### src/rtl/riscv_pkg.sv
// Shared RISC-V constants and the writeback-stage state encoding.
package riscv_pkg;

  localparam int unsigned XLEN_DEF       = 32;
  localparam int unsigned REG_ADDR_W_DEF = 5;
  localparam int unsigned CNT_W_DEF      = 32;

  localparam logic [2:0] F3_LB  = 3'b000;
  localparam logic [2:0] F3_LH  = 3'b001;
  localparam logic [2:0] F3_LW  = 3'b010;
  localparam logic [2:0] F3_LBU = 3'b100;
  localparam logic [2:0] F3_LHU = 3'b101;

  localparam logic [6:0] OP_RTYPE = 7'b0110011;
  localparam logic [6:0] OP_LOAD  = 7'b0000011;
  localparam logic [6:0] OP_STORE = 7'b0100011;

  typedef enum logic [1:0] {
    WB_IDLE     = 2'd0,
    WB_WAIT_MEM = 2'd1,
    WB_WRITE    = 2'd2
  } wb_state_t;

endpackage

### src/rtl/wb_stage_if.sv
// Retiring-instruction handshake from MEM into the writeback stage.
interface wb_stage_if import riscv_pkg::*; #(
  parameter int unsigned XLEN       = XLEN_DEF,
  parameter int unsigned REG_ADDR_W = REG_ADDR_W_DEF
);
  logic                  in_valid;
  logic                  in_ready;
  logic [REG_ADDR_W-1:0] rd_in;
  logic                  reg_we_in;
  logic                  mem_to_reg;
  logic [2:0]            funct3;
  logic [XLEN-1:0]       alu_result;

  modport master (
    output in_valid, rd_in, reg_we_in, mem_to_reg, funct3, alu_result,
    input  in_ready
  );

  modport slave (
    input  in_valid, rd_in, reg_we_in, mem_to_reg, funct3, alu_result,
    output in_ready
  );
endinterface

### src/rtl/load_align.sv
// Picks the addressed byte/halfword lane out of a load word and extends it.
module load_align import riscv_pkg::*; #(
  parameter int unsigned XLEN = XLEN_DEF
) (
  input  logic [XLEN-1:0] rdata,
  input  logic [1:0]      addr_lo,
  input  logic [2:0]      funct3,
  output logic [XLEN-1:0] data,
  output logic            err
);
  logic [7:0]  lane_b;
  logic [15:0] lane_h;

  // Halfword lane ignores addr_lo[0] so misaligned halves read the aligned lane.
  assign lane_b = rdata[{addr_lo, 3'b000} +: 8];
  assign lane_h = rdata[{addr_lo[1], 4'b0000} +: 16];

  always_comb begin
    data = '0;
    err  = 1'b0;
    case (funct3)
      F3_LB:  data = {{(XLEN-8){lane_b[7]}}, lane_b};
      F3_LBU: data = {{(XLEN-8){1'b0}}, lane_b};
      F3_LH: begin
        data = {{(XLEN-16){lane_h[15]}}, lane_h};
        err  = addr_lo[0];
      end
      F3_LHU: begin
        data = {{(XLEN-16){1'b0}}, lane_h};
        err  = addr_lo[0];
      end
      F3_LW: begin
        data = rdata;
        err  = |addr_lo;
      end
      default: begin
        data = rdata;
        err  = 1'b1;
      end
    endcase
  end
endmodule

### src/rtl/wb_stage.sv
// Writeback stage: retires ALU results and loads as single register-file writes,
// holding off upstream while a load response is outstanding.
module wb_stage import riscv_pkg::*; #(
  parameter int unsigned XLEN       = XLEN_DEF,
  parameter int unsigned REG_ADDR_W = REG_ADDR_W_DEF,
  parameter int unsigned CNT_W      = CNT_W_DEF
) (
  input  logic                  clk,
  input  logic                  rst_n,
  wb_stage_if.slave             bus,
  input  logic                  mem_rsp_valid,
  input  logic [XLEN-1:0]       mem_rdata,
  output logic [REG_ADDR_W-1:0] Rd,
  output logic [XLEN-1:0]       reg_write_data,
  output logic                  reg_write,
  output logic                  pend_valid,
  output logic [REG_ADDR_W-1:0] pend_rd,
  output logic                  align_err,
  output logic [CNT_W-1:0]      retired
);
  wb_state_t             state, state_nxt;
  logic                  accept;
  logic                  rsp_take;
  logic [REG_ADDR_W-1:0] rd_q;
  logic                  we_q;
  logic [2:0]            f3_q;
  logic [1:0]            lo_q;
  logic [XLEN-1:0]       data_q;
  logic [XLEN-1:0]       ld_data;
  logic                  ld_err;

  assign accept   = bus.in_valid & bus.in_ready;
  assign rsp_take = (state == WB_WAIT_MEM) & mem_rsp_valid;

  load_align #(.XLEN(XLEN)) u_align (
    .rdata   (mem_rdata),
    .addr_lo (lo_q),
    .funct3  (f3_q),
    .data    (ld_data),
    .err     (ld_err)
  );

  always_ff @(posedge clk or negedge rst_n) begin
    if (!rst_n) state <= WB_IDLE;
    else        state <= state_nxt;
  end

  always_comb begin
    state_nxt = state;
    case (state)
      WB_IDLE, WB_WRITE: begin
        if (accept)                 state_nxt = bus.mem_to_reg ? WB_WAIT_MEM : WB_WRITE;
        else if (state == WB_WRITE) state_nxt = WB_IDLE;
      end
      WB_WAIT_MEM: if (mem_rsp_valid) state_nxt = WB_WRITE;
      default:     state_nxt = WB_IDLE;
    endcase
  end

  // x0 is architecturally zero, so its write is suppressed but it still retires.
  always_comb begin
    bus.in_ready = 1'b1;
    pend_valid   = 1'b0;
    pend_rd      = '0;
    reg_write    = 1'b0;
    case (state)
      WB_WAIT_MEM: begin
        bus.in_ready = 1'b0;
        pend_valid   = 1'b1;
        pend_rd      = rd_q;
      end
      WB_WRITE: reg_write = we_q & (rd_q != '0);
      default: ;
    endcase
  end

  always_ff @(posedge clk or negedge rst_n) begin
    if (!rst_n) begin
      rd_q      <= '0;
      we_q      <= 1'b0;
      f3_q      <= '0;
      lo_q      <= '0;
      data_q    <= '0;
      align_err <= 1'b0;
      retired   <= '0;
    end else begin
      if (accept) begin
        rd_q <= bus.rd_in;
        we_q <= bus.reg_we_in;
        if (bus.mem_to_reg) begin
          f3_q <= bus.funct3;
          lo_q <= bus.alu_result[1:0];
        end else begin
          data_q <= bus.alu_result;
        end
      end
      if (rsp_take) begin
        data_q    <= ld_data;
        align_err <= align_err | ld_err;
      end
      // Counted on entry to WRITE so the count is visible alongside the write.
      if ((accept & ~bus.mem_to_reg) | rsp_take) retired <= retired + CNT_W'(1);
    end
  end

  assign Rd             = rd_q;
  assign reg_write_data = data_q;
endmodule

### src/flat_wrapper.sv
// flat-port wrapper written by rule: the top's interface ports become plain ports
module wb_stage_flat import riscv_pkg::*;
#(
  parameter int unsigned XLEN       = XLEN_DEF,
  parameter int unsigned REG_ADDR_W = REG_ADDR_W_DEF,
  parameter int unsigned CNT_W      = CNT_W_DEF
)
  (clk, rst_n, mem_rsp_valid, mem_rdata, Rd, reg_write_data, reg_write, pend_valid, pend_rd, align_err, retired, bus_in_valid, bus_rd_in, bus_reg_we_in, bus_mem_to_reg, bus_funct3, bus_alu_result, bus_in_ready);
  wb_stage_if #(.XLEN(XLEN), .REG_ADDR_W(REG_ADDR_W)) bus_i ();
  input  logic clk;
  input  logic rst_n;
  input  logic mem_rsp_valid;
  input  logic [XLEN-1:0] mem_rdata;
  output logic [REG_ADDR_W-1:0] Rd;
  output logic [XLEN-1:0] reg_write_data;
  output logic reg_write;
  output logic pend_valid;
  output logic [REG_ADDR_W-1:0] pend_rd;
  output logic align_err;
  output logic [CNT_W-1:0] retired;
  input wire logic [$bits(bus_i.in_valid)-1:0] bus_in_valid;
  input wire logic [$bits(bus_i.rd_in)-1:0] bus_rd_in;
  input wire logic [$bits(bus_i.reg_we_in)-1:0] bus_reg_we_in;
  input wire logic [$bits(bus_i.mem_to_reg)-1:0] bus_mem_to_reg;
  input wire logic [$bits(bus_i.funct3)-1:0] bus_funct3;
  input wire logic [$bits(bus_i.alu_result)-1:0] bus_alu_result;
  output wire logic [$bits(bus_i.in_ready)-1:0] bus_in_ready;
  assign bus_i.in_valid = bus_in_valid;
  assign bus_i.rd_in = bus_rd_in;
  assign bus_i.reg_we_in = bus_reg_we_in;
  assign bus_i.mem_to_reg = bus_mem_to_reg;
  assign bus_i.funct3 = bus_funct3;
  assign bus_i.alu_result = bus_alu_result;
  assign bus_in_ready = bus_i.in_ready;
  wb_stage #(.XLEN(XLEN), .REG_ADDR_W(REG_ADDR_W), .CNT_W(CNT_W)) u_core (.clk(clk), .rst_n(rst_n), .bus(bus_i), .mem_rsp_valid(mem_rsp_valid), .mem_rdata(mem_rdata), .Rd(Rd), .reg_write_data(reg_write_data), .reg_write(reg_write), .pend_valid(pend_valid), .pend_rd(pend_rd), .align_err(align_err), .retired(retired));
endmodule
### config.mk
export PLATFORM = ihp-sg13g2
export DESIGN_NAME = wb_stage_flat
export DESIGN_NICKNAME = d
export VERILOG_FILES = /design/src/rtl/riscv_pkg.sv /design/src/rtl/wb_stage_if.sv /design/src/rtl/load_align.sv /design/src/rtl/wb_stage.sv /design/src/flat_wrapper.sv
export SDC_FILE = /design/constraint.sdc
export NUM_CORES = 1
export LEC_CHECK = 0
export ABC_AREA = 1
export BUFFER_PORTS_ARGS = -buffer_cell sg13g2_buf_2
export CORE_MARGIN = 20
export CORE_UTILIZATION = 47
export CTS_CLUSTER_DIAMETER = 50
export DETAILED_ROUTE_END_ITERATION = 12
export GPL_ROUTABILITY_DRIVEN = 0
export PLACE_DENSITY_LB_ADDON = 0.1
export SYNTH_ARGS = -nofsm -noshare
export SYNTH_HDL_FRONTEND = slang
export SYNTH_HIERARCHICAL = 1
export SYNTH_SLANG_ARGS = --single-unit
export TNS_END_PERCENT = 50
### constraint.sdc
create_clock -name clk -period 2.01 [get_ports clk]
set_input_delay 0.201 -clock clk [delete_from_list [all_inputs] [get_ports clk]]
set_output_delay 0.201 -clock clk [all_outputs]
set_load 0.03 [all_outputs]
Word-level counts from Yosys, hierarchy flattened
Cells that the tools add are included.
{"block": "classes", "add_sub_neg": 1, "n_eq_ne": 9, "n_shift": 2, "mux": 14, "bitwise": 7, "reduce_logical": 11}
{"op": "$pmux W32 S4", "n": 1}
{"op": "$mux W32", "n": 3}
{"op": "$add A32 B1 Y32 const B", "n": 1}
{"op": "$shiftx A32 B6 Y16", "n": 1}
{"op": "$shiftx A32 B6 Y8", "n": 1}
{"op": "$mux W2", "n": 4}
{"op": "$reduce_or A2 Y1", "n": 4}
{"op": "$eq A3 B3 Y1 const B", "n": 2}
{"op": "$reduce_and A2 Y1", "n": 3}
{"op": "$mux W5", "n": 1}
{"op": "$reduce_bool A5 Y1", "n": 1}
{"op": "$and A1 B1 Y1", "n": 4}
{"op": "$pmux W2 S2", "n": 1}
{"op": "$eq A3 B1 Y1 const B", "n": 1}
{"op": "$eq A3 B2 Y1 const B", "n": 1}
{"op": "$logic_not A3 Y1", "n": 1}
{"op": "$mux W1", "n": 3}
{"op": "$ne A3 B1 Y1 const B", "n": 1}
{"op": "$pmux W1 S3", "n": 1}
{"op": "$eq A2 B1 Y1 const B", "n": 1}
{"op": "$eq A2 B2 Y1 const B", "n": 1}
{"op": "$logic_not A2 Y1", "n": 1}
{"op": "$ne A2 B1 Y1 const B", "n": 1}
{"op": "$ne A2 B2 Y1 const B", "n": 1}
{"op": "other kinds (3)", "n": 4}
{"block": "word_totals", "regBits": 78, "in_bits": 78, "output_inout_bits": 78, "elab_cells": 52}

Logic depth before layout (Yosys ltp)
Gate-level depths: netlist of run 1.
{"block": "logic_depth", "ltp_word": 5, "depth_mapped": 15, "depth_no_buf": 15}

By module
The synthesis of run 1 kept the hierarchy.
{"module": "wb_stage", "n_inst": 1, "cells_per_inst": 360, "area_each_um2": 6383.0, "seq_area_each_um2": 3821.1}
{"module": "load_align", "n_inst": 1, "cells_per_inst": 141, "area_each_um2": 1308.1, "seq_area_each_um2": 0.0}

Least setup slack after synthesis of run 1
No wires, ideal clock.
{"block": "synth_path", "kind": "reg2reg", "from": "reg u_core.state[1]", "to": "reg u_core.retired[29]", "setup_ps": 120, "t_arrival_ps": 2071, "required_time_ps": 1890, "path_slack_ps": -181, "path_stages_with_launch": 16, "path_buffers": 0, "period_less_slack_ps": 2191, "cell_sequence": "dfrbpq_1 -> inv_1 -> nand2_1 -> inv_1 -> nand2_1 -> nand2_2 -> nand4_1 -> nor3_2 -> nand4_1 -> nor3_2 -> nand4_1 -> nor3_2 -> nand3_1 -> nor3_1 -> nor2b_1 -> nor2_1"}
{"block": "synth_via", "elab_chain_cells": 5, "elab_cells_between_ends": 6, "cone_classes": "1 x eq/ne; 1 x mux; 4 x bitwise"}
{"element": "start, declared", "line_no": "wb_stage.sv:21", "rtl": "wb_state_t state, state_nxt;"}
{"element": "start signal, assigned", "line_no": "wb_stage.sv:45", "rtl": "else state <= state_nxt;"}
{"element": "$eq A2 B1 Y1 *", "line_no": "wb_stage.sv:33, wb_stage.sv:66"}
{"element": "$mux W1", "line_no": "wb_stage.sv:66", "rtl": "case (state)"}
{"element": "$and A1 B1 Y1", "line_no": "wb_stage.sv:32", "rtl": "assign accept = bus.in_valid & bus.in_ready;"}
{"element": "$and A1 B1 Y1", "line_no": "wb_stage.sv:102", "rtl": "if ((accept & ~bus.mem_to_reg) | rsp_take) retired <= retired + CNT_W'(1);"}
{"element": "$or A1 B1 Y1 *", "line_no": "wb_stage.sv:102"}
{"element": "end signal, assigned", "line_no": "wb_stage.sv:102"}
{"element": "end, declared", "line_no": "wb_stage.sv:19", "rtl": "output logic [CNT_W-1:0] retired"}
Mark *: on every way between the ends. The rest lies on a longest branch, timed or not.
A chain may end at the register's enable or synchronous reset.

Final worst setup path of run 1
Same ends and word-level chain as after synthesis.

==> results of run 1 <==
-- registers in the layout (all words and copies together), names as in the netlist --
register	cells
u_core/align_err	1
u_core/lo_q	2
u_core/retired	32
u_core/Rd	5
u_core/state	2
u_core/we_q	1
u_core/f3_q	3
u_core/reg_write_data	32
-- cells in the final DEF, fill, tap and decap left out --
master         netlist  final
nand2_1             72     70
xnor2_1             10     10
inv_1               27     28
a22oi_1              2      2
nor3_2               4      7
inv_2                1      2
buf_1               19     67
buf_4                2      1
a21o_1               1      1
nand2b_1            39     39
nor2_1              49     49
nor2b_1             15     15
buf_8                2     16
buf_2                1    158
nand4_1              7      7
dlygate4sd3_1        0      1
dfrbpq_1            78     74
xor2_1               9      9
o21ai_1             34     34
mux2_1              15     15
nor3_1               9      6
a21oi_1             53     53
nand3_1             43     43
nand2_2              4      6
dfrbpq_2             0      4
nor2_2               1      1
and3_1               2      2
-- worst reg2reg max path: stages, from the launching register on --
cell and delay (ps):
dfrbpq_1 190, inv_1 40, nand2_2 60, nand3_1 110, nand2_2 90, nand4_1 150
nor3_2 100, nand4_1 150, nor3_2 110, nand4_1 200, nor3_2 110, buf_2 120
nand4_1 130, nor3_2 110, nor2_1 60
-- where the power goes --
group	switching, W	internal, W
logic	0.000691	0.000419
registers	0.000135	0.00243
clock network	0.000431	0.000658
total	0.00126	0.00351
-- through the flow --
| step | hold WS, ps | instance area [µm²] | setup TNS, ps | utilization, % | power (W) |
|---|---|---|---|---|---|
| global placement | 269 | 9270 | 0 | 58.2 | 0.00368 |
| global route | 13.9 | 9790 | -43.7 | 61.4 | 0.00498 |
| finish | 47.3 | 9790 | 0 | 61.4 | 0.00477 |
| CTS | 9.33 | 9750 | 0 | 61.2 | 0.00481 |
| floorplan | 281 | 7730 | -84.4 | - | 0.00327 |
| detailed placement | 277 | 9270 | 0 | 58.2 | 0.00370 |
-- routing by layer --
| layer | vias up | wire length, µm | track usage, % |
|---|---|---|---|
| Metal1 | 2144 | - | - |
| Metal2 | 1839 | 9680 | 21.7 |
| Metal3 | 56 | 9000 | 15.2 |
| Metal4 | 6 | 327 | 0.162 |
| Metal5 | - | 50 | 0 |
-- cell type report --
class                      count  share of cell area [%]
clock inverter                 2                   0.111
sequential                    78                    39.1
clock buffer                  27                    4.75
timing repair buffer         216                    19.0
multi-input combinational    369                    35.4
inverter                      28                    1.59
-- logic make-up (layout without fill, tap and decap cells) --
| family | count (synthesis) | count (layout) |
|---|---|---|
| buffers and inverters | 54 | 273 |
| flip-flops | 78 | 78 |
| AO/OA/AOI/OAI | 90 | 90 |
| multiplexers | 15 | 15 |
| AND/OR/NAND/NOR | 245 | 245 |
| XOR/XNOR | 19 | 19 |
-- worst min path at each step --
stage,start,end
floorplan,u_core/lo_q[1],u_core/lo_q[1]
global placement,u_core/retired[31],u_core/retired[31]
detailed placement,u_core/align_err,u_core/align_err
CTS,mem_rsp_valid,u_core/state[0]
global route,bus_rd_in[3],u_core/Rd[3]
finish,bus_rd_in[2],u_core/Rd[2]
-- timing repair --
item / 4_1_cts / 5_1_grt
gates resized for setup: 0 / 2
hold buffers: 0 / 1
endpoints found under the setup margin: 0 / 1
hold endpoints to repair: 0 / 1
setup buffers: 0 / 2
==> results.json, run 1 <==
{
  "grt_overflow_total": 0,
  "hpwl_mm": 15.8,
  "start_kind": "flop",
  "crit_chain": "inv_1 -> nand2_2 -> nand3_1 -> nand2_2 -> nand4_1 -> nor3_2 -> nand4_1 -> nor3_2 -> nand4_1 -> nor3_2 -> buf_2 -> nand4_1 -> nor3_2 -> nor2_1",
  "peakVddDrop_v": 0.0122,
  "worst-path-buf-inv": 2,
  "synth.largest_area_cell": "dfrbpq_1",
  "fp.dieH_um": 168,
  "cp.depth": 14,
  "clockRootBuffer": "buf_4",
  "drtIter0Drc": 135,
  "endpoint_kind": "flop",
  "final.period_utilization_pct": 91.7,
  "crit_start": "u_core/state[1]",
  "drive_above_1_share_pct": 27.1,
  "slew_violations": 0,
  "slowest_delay_ps": 200,
  "seq_area_um2": 3830,
  "cts_htree_levels": 4,
  "hold-path-cell-count": 3,
  "diodes": 0,
  "period_needed_ps": 1840,
  "drv_fanout": 1,
  "nFillCells": 897,
  "r2r-start": "u_core/state[1]",
  "grt_max_degree": 17,
  "timing.reg2reg.setup_slack_ps": 170,
  "hp-class": "in -> reg",
  "drc_errors": 0,
  "ys_ff_latch": 78,
  "relSlewSlack_pct": 88.2,
  "synth_mux_area_share_pct": 3.54,
  "maxCapViolCount": 0,
  "power_density_nw_per_um2": 487,
  "worstSkewPairLatency_ps": 330,
  "dieArea_um2": 28200,
  "first_pass_iters": 4,
  "crit_path_top_delay_cell": "nand4_1",
  "vias": 4045,
  "rows": 33,
  "cts_tree": "built",
  "detail_route.wl_per_cell_um": 26.5,
  "synth_area_per_cell_um2": 15.4,
  "synth.top_cell.area_share_pct": 49.7,
  "place_ws_ps": 114,
  "synthSimpleGateAreaFrac_pct": 26.8,
  "setup_violations": 0,
  "antenna_found_initial": 0,
  "cp_max_fo": 5,
  "violations": "fanout limit",
  "status": "complete, but fails checks",
  "tightest_slew_ps": 295,
  "yosys_most_used_dff": "dfrbpq_1",
  "stdcell_count": 720,
  "fin_skew_ps": 3.05,
  "grt_pass1_wl_mm": 28.5,
  "clkSlewWorstSetupHoldPaths_ps": 30,
  "synth_comb_area_leader": "simple AND/OR/NAND/NOR gates",
  "ys_seq_area_share_pct": 49.7,
  "synth_compound_area_share_pct": 10.7,
  "core-area_um2": 15900,
  "arrival_ps": 2060,
  "synth_common_cells": "78 x dfrbpq_1, 72 x nand2_1, 53 x a21oi_1, 49 x nor2_1, 43 x nand3_1",
  "syn_area_um2": 7690,
  "cp-endpoint": "u_core/retired[29]",
  "synth_cells": 501,
  "dp.cells": 688,
  "yosysMostFrequentCell": "dfrbpq_1",
  "cpLargestDelayFamily": "simple AND/OR/NAND/NOR gates",
  "io_pins": 156,
  "ys_types": 27,
  "clkSinkCount": 78,
  "setup_slack_ps": 168,
  "die_w_um": 168,
  "antenna_left": 0,
  "clockBufferDepth": 2,
  "cts_buffers": 17,
  "grt_pass1_vias": 4259,
  "required_ps": 2230,
  "portBuffers": 155,
  "via_per_inst": 5.62,
  "synth_xor_area_share_pct": 3.59,
  "fmax_mhz": 543,
  "grt_usage_pct": 9.06,
  "report.final.hold_viol_count": 0,
  "fin_nets": 788,
  "power.leakage_nw": 435,
  "r2r-end": "u_core/retired[29]",
  "criticalPathCategory": "reg -> reg",
  "start_util_pct": 48.3,
  "synth_nets": 579,
  "reg2reg_depth": 14,
  "n_tap_cell": 0,
  "ys_warn_count": 5,
  "synth.area.top_cells": "dfrbpq_1 50%, nand2_1 6.8%, a21oi_1 6.3%",
  "multi_input_area_um2": 3460,
  "routed_wl_mm": 19.1,
  "area_growth_pct": 27.2
}
Power figures use the tool's default switching activity.
==> run 2, diff against run 1 <==
Settings changed: ABC_AREA 1 to 0.
==> results.json, run 2 <==
{
  "maxCapViolCount": 0,
  "drive_above_1_share_pct": 33.0,
  "arrival_ps": 1810,
  "rsz0062_at_grt": "no",
  "antenna_found_initial": 0,
  "synth_cells": 404,
  "syn_area_um2": 7780,
  "synth_common_cells": "78 x dfrbpq_1, 78 x mux2_1, 26 x nand2_1, 25 x inv_1, 22 x o21ai_1",
  "drv_fanout": 1,
  "grt_max_degree": 17,
  "first_pass_iters": 5,
  "peakVddDrop_v": 0.00482,
  "ys_types": 34,
  "relSlewSlack_pct": 85.4,
  "clockBufferDepth": 2,
  "period_needed_ps": 1610,
  "synth.top_cell.area_share_pct": 49.1,
  "place_ws_ps": 409,
  "routed_wl_mm": 17.6,
  "clockRootBuffer": "buf_4",
  "criticalPathCategory": "reg -> reg",
  "post-cts-setup-buffer-count": 0,
  "endpoint_kind": "flop",
  "ys_warn_count": 5,
  "detail_route.wl_per_cell_um": 29.6,
  "portBuffers": 155,
  "clkSinkCount": 78,
  "grt_usage_pct": 8.37,
  "ys_seq_area_share_pct": 49.1,
  "final_area_um2": 9670,
  "synth.largest_area_cell": "dfrbpq_1",
  "dp.cells": 578,
  "post_dp_cell_area_um2": 9260,
  "die_w_um": 169,
  "fin_skew_ps": 3.93,
  "cp_max_fo": 8,
  "final_cell_mix": "159 x buf_2, 78 x dfrbpq_1, 78 x mux2_1",
  "holdWs_ps": 49.6,
  "rows": 33,
  "drtIter0Drc": 180,
  "stdcell_count": 597,
  "synth_area_per_cell_um2": 19.3,
  "antenna_left": 0,
  "start_util_pct": 48.7,
  "grt_pass1_vias": 3791,
  "violations": "fanout limit",
  "fmax_mhz": 623,
  "cts_htree_levels": 4,
  "vias": 3512,
  "mostFrequentLayoutCell": "buf_2",
  "ys_ff_latch": 78,
  "post_cts_resized": 0,
  "grt_pass1_wl_mm": 26.4,
  "fin_nets": 675,
  "clkSlewWorstSetupHoldPaths_ps": 30,
  "dieArea_um2": 28500,
  "tightest_slew_ps": 366,
  "core-area_um2": 16000,
  "worstSkewPairLatency_ps": 330,
  "hp-class": "in -> reg",
  "nFillCells": 861,
  "synth_nets": 482,
  "status": "complete, but fails checks",
  "setup_slack_ps": 404,
  "report.final.hold_viol_count": 0,
  "fp.dieH_um": 169,
  "hpwl_mm": 14.7,
  "yosys_most_used_dff": "dfrbpq_1",
  "synth.area.top_cells": "dfrbpq_1 49%, mux2_1 18%, xnor2_1 3.9%",
  "diodes": 0,
  "area_growth_pct": 24.2,
  "grt_overflow_total": 0,
  "cts_buffers": 17,
  "drc_errors": 0,
  "power.leakage_nw": 455,
  "io_pins": 156,
  "n_tap_cell": 0,
  "slew_violations": 0,
  "final.period_utilization_pct": 79.9,
  "via_per_inst": 5.88,
  "required_ps": 2220,
  "power_density_nw_per_um2": 493,
  "cts_tree": "built",
  "start_kind": "flop",
  "setup_violations": 0,
  "tns_ps": 0,
  "ctsHoldBuffers": 0
}
==> run 2: cell type report <==
class,count,area (µm²),share of cell area (%)
Sequential cell,78,3820,39.5
Multi-Input combinational cell,280,3600,37.2
Inverter,26,147,1.52
Timing Repair Buffer,194,1700,17.6
Clock buffer,17,392,4.05
Clock inverter,2,10.9,0.113
==> run 2: cell families (layout without fill, tap and decap cells) <==
family          Yosys count  after routing  synth area share [%]
mux                      78             78                  18.2
buf+inv                  46            239                  4.66
xor+xnor                 32             32                  5.97
flops                    78             78                  49.1
compound gates           55             55                  7.52
simple gates            115            115                  14.6
==> run 2: path summary, 6_finish.rpt <==
check / startpoint / end / slack [ps] / cells after the start
worst min-delay path: mem_rsp_valid / u_core/state[0] / 50 / 2
worst max-delay path: u_core/state[1] / u_core/reg_write_data[30] / 400 / 8
worst max register to register: u_core/state[1] / u_core/reg_write_data[30] / 400 / 8
max in group asynchronous: rst_n / u_core/retired[24] / 1360 / 3
worst min register to register: u_core/align_err / u_core/align_err / 280 / 1
min in group asynchronous: rst_n / u_core/retired[7] / 130 / 1
==> run 2: critical path, stage by stage, from the launching register on <==
cell	delay [ps]
dfrbpq_1	200
nand2b_2	140
inv_4	50
o21ai_1	230
buf_1	150
buf_2	170
buf_1	180
buf_2	170
mux2_1	190
==> run 2: metrics by stage <==
step / util [%] / power [W]
floorplan: - / 0.00336
global placement: 57.9 / 0.00377
detailed placement: 57.9 / 0.00380
CTS: 60.5 / 0.00481
global route: 60.5 / 0.00496
finish: 60.5 / 0.00476
==> run 2: layer usage <==
metal / wire (µm) / share of wire [%] / GRT usage [%]
Metal2: 9090 / 52 / 20.2
Metal3: 8170 / 46 / 13.9
Metal4: 370 / 2.1 / 0.112
Metal5: 18 / 0.10 / 0
==> run 2: report_power, final <==
group | switching (W) | internal [W]
Clock | 0.000395 | 0.000602
Sequential | 0.000146 | 0.00245
Combinational | 0.000657 | 0.000510
Total | 0.00120 | 0.00356
==> run 3, diff against run 2 <==
Settings changed: CORE_UTILIZATION 47 to 52.
Clock period 2.01 ns to 1.61 ns, I/O delays scaled along.
==> results.json, run 3 (same netlist as run 2, synthesis figures left out) <==
{
  "report.final.hold_viol_count": 0,
  "setup_violations": 0,
  "diodes": 0,
  "hpwl_mm": 14.6,
  "nFillCells": 715,
  "final.period_utilization_pct": 90.1,
  "first_pass_iters": 4,
  "start_kind": "flop",
  "io_pins": 156,
  "grt_max_degree": 17,
  "clockBufferDepth": 2,
  "dieArea_um2": 26400,
  "required_ps": 1810,
  "final_cell_mix": "159 x buf_2, 78 x dfrbpq_1, 78 x mux2_1",
  "fin_skew_ps": 3.23,
  "grt_pass1_wl_mm": 26.7,
  "dp.cells": 576,
  "status": "complete, but fails checks",
  "via_per_inst": 5.94,
  "multi_input_area_um2": 3600,
  "grt_pass1_vias": 3774,
  "cp_max_fo": 8,
  "fin_nets": 679,
  "power.leakage_nw": 347,
  "clkSlewWorstSetupHoldPaths_ps": 30,
  "drv_fanout": 1,
  "fin_util_pct": 68.2,
  "endpoint_kind": "flop",
  "worst-path-buf-inv": 1,
  "power_w": 0.00596,
  "rsz0062_at_grt": "no",
  "peakVddDrop_v": 0.00587,
  "wl_metal4_um": 482,
  "rows": 31,
  "metal2_length_mm": 9.30,
  "arrival_ps": 1650,
  "mostFrequentLayoutCell": "buf_2",
  "setup_slack_ps": 160,
  "grt_overflow_total": 0,
  "drc_errors": 0,
  "cts_tree": "built",
  "period_needed_ps": 1450,
  "cts_buffers": 17,
  "die_w_um": 162,
  "clockRootBuffer": "buf_4",
  "tightest_slew_ps": 357,
  "wl_metal3_mm": 7.95,
  "clkSinkCount": 78,
  "worstSkewPairLatency_ps": 330,
  "n_tap_cell": 0,
  "drtIter0Drc": 242,
  "cpLargestDelayFamily": "simple AND/OR/NAND/NOR gates",
  "start_util_pct": 54.5,
  "criticalPathCategory": "reg -> reg",
  "core-area_um2": 14300,
  "stdcell_count": 601,
  "vias": 3570,
  "violations": "fanout limit",
  "slew_violations": 0,
  "seq_area_um2": 3820,
  "area_growth_pct": 25.3,
  "drive_above_1_share_pct": 32.9,
  "fmax_mhz": 690,
  "hp-class": "in -> reg",
  "place_ws_ps": 81.4,
  "relSlewSlack_pct": 85.8,
  "crit_chain": "and4_1 -> and4_1 -> nand4_1 -> buf_1 -> nor4_1 -> xor2_1",
  "tns_ps": 0,
  "fp.dieH_um": 162,
  "slowest_delay_ps": 240,
  "antenna_left": 0,
  "crit_path_top_delay_cell": "dfrbpq_1",
  "path_common_cell": "and4_1",
  "cts_htree_levels": 4,
  "routed_wl_mm": 17.7,
  "post_cts_resized": 0,
  "power_density_nw_per_um2": 612,
  "detail_route.wl_per_cell_um": 29.5,
  "antenna_found_initial": 0,
  "portBuffers": 155,
  "grt_usage_pct": 9.15,
  "maxCapViolCount": 0
}
run 3: cell count changes in the layout (fill, tap and decap cells not counted), sizes merged:
cell	previous run	this run
dlygate4sd3	0	4
run 3: layer usage:
layer / share of wire [%] / vias to the layer above / track usage [%]
Metal3: 45 / 89 / 14.4
Metal1: - / 1854 / -
Metal5: 0 / - / 0
Metal2: 52 / 1627 / 23.2
Metal4: 2.7 / 0 / 0.105
run 3: path summary, 6_finish.rpt:
path,end,start,cells after the start,slack [ps]
min in group asynchronous,u_core/retired[17],rst_n,1,70
min reg2reg,u_core/retired[31],u_core/retired[31],1,280
max,u_core/retired[28],u_core/retired[6],6,160
max reg2reg,u_core/retired[28],u_core/retired[6],6,160
max in group asynchronous,u_core/reg_write_data[20],rst_n,3,1020
min,u_core/Rd[4],bus_rd_in[4],2,30
run 3: what timing repair did:
item                                    4_1_cts  5_1_grt
hold buffers                                  1        3
setup buffers                                 0        2
endpoints found under the hold margin         1        3
endpoints found under the setup margin        0       11
run 3: area by class of cell:
cell class	instances	area share [%]
Clock buffer	17	4.02
Sequential cell	78	39.2
Multi-Input combinational cell	280	36.9
Inverter	26	1.51
Timing Repair Buffer	198	18.2
Clock inverter	2	0.112
run 3: where the power goes:
group / switching (W) / total [W] / internal [W]
Sequential: 0.000180 / 0.00324 / 0.00306
Combinational: 0.000825 / 0.00147 / 0.000649
Clock: 0.000497 / 0.00125 / 0.000751
Total: 0.00150 / 0.00596 / 0.00446
run 3: stage by stage:
step           hold slack, ps  cell area (µm²)
6_report                 25.1             9750
5_1_grt                  1.90             9750
4_1_cts                  10.8             9680
3_5_place_dp              271             9260
3_3_place_gp              270             9260
2_1_floorplan             242             7780
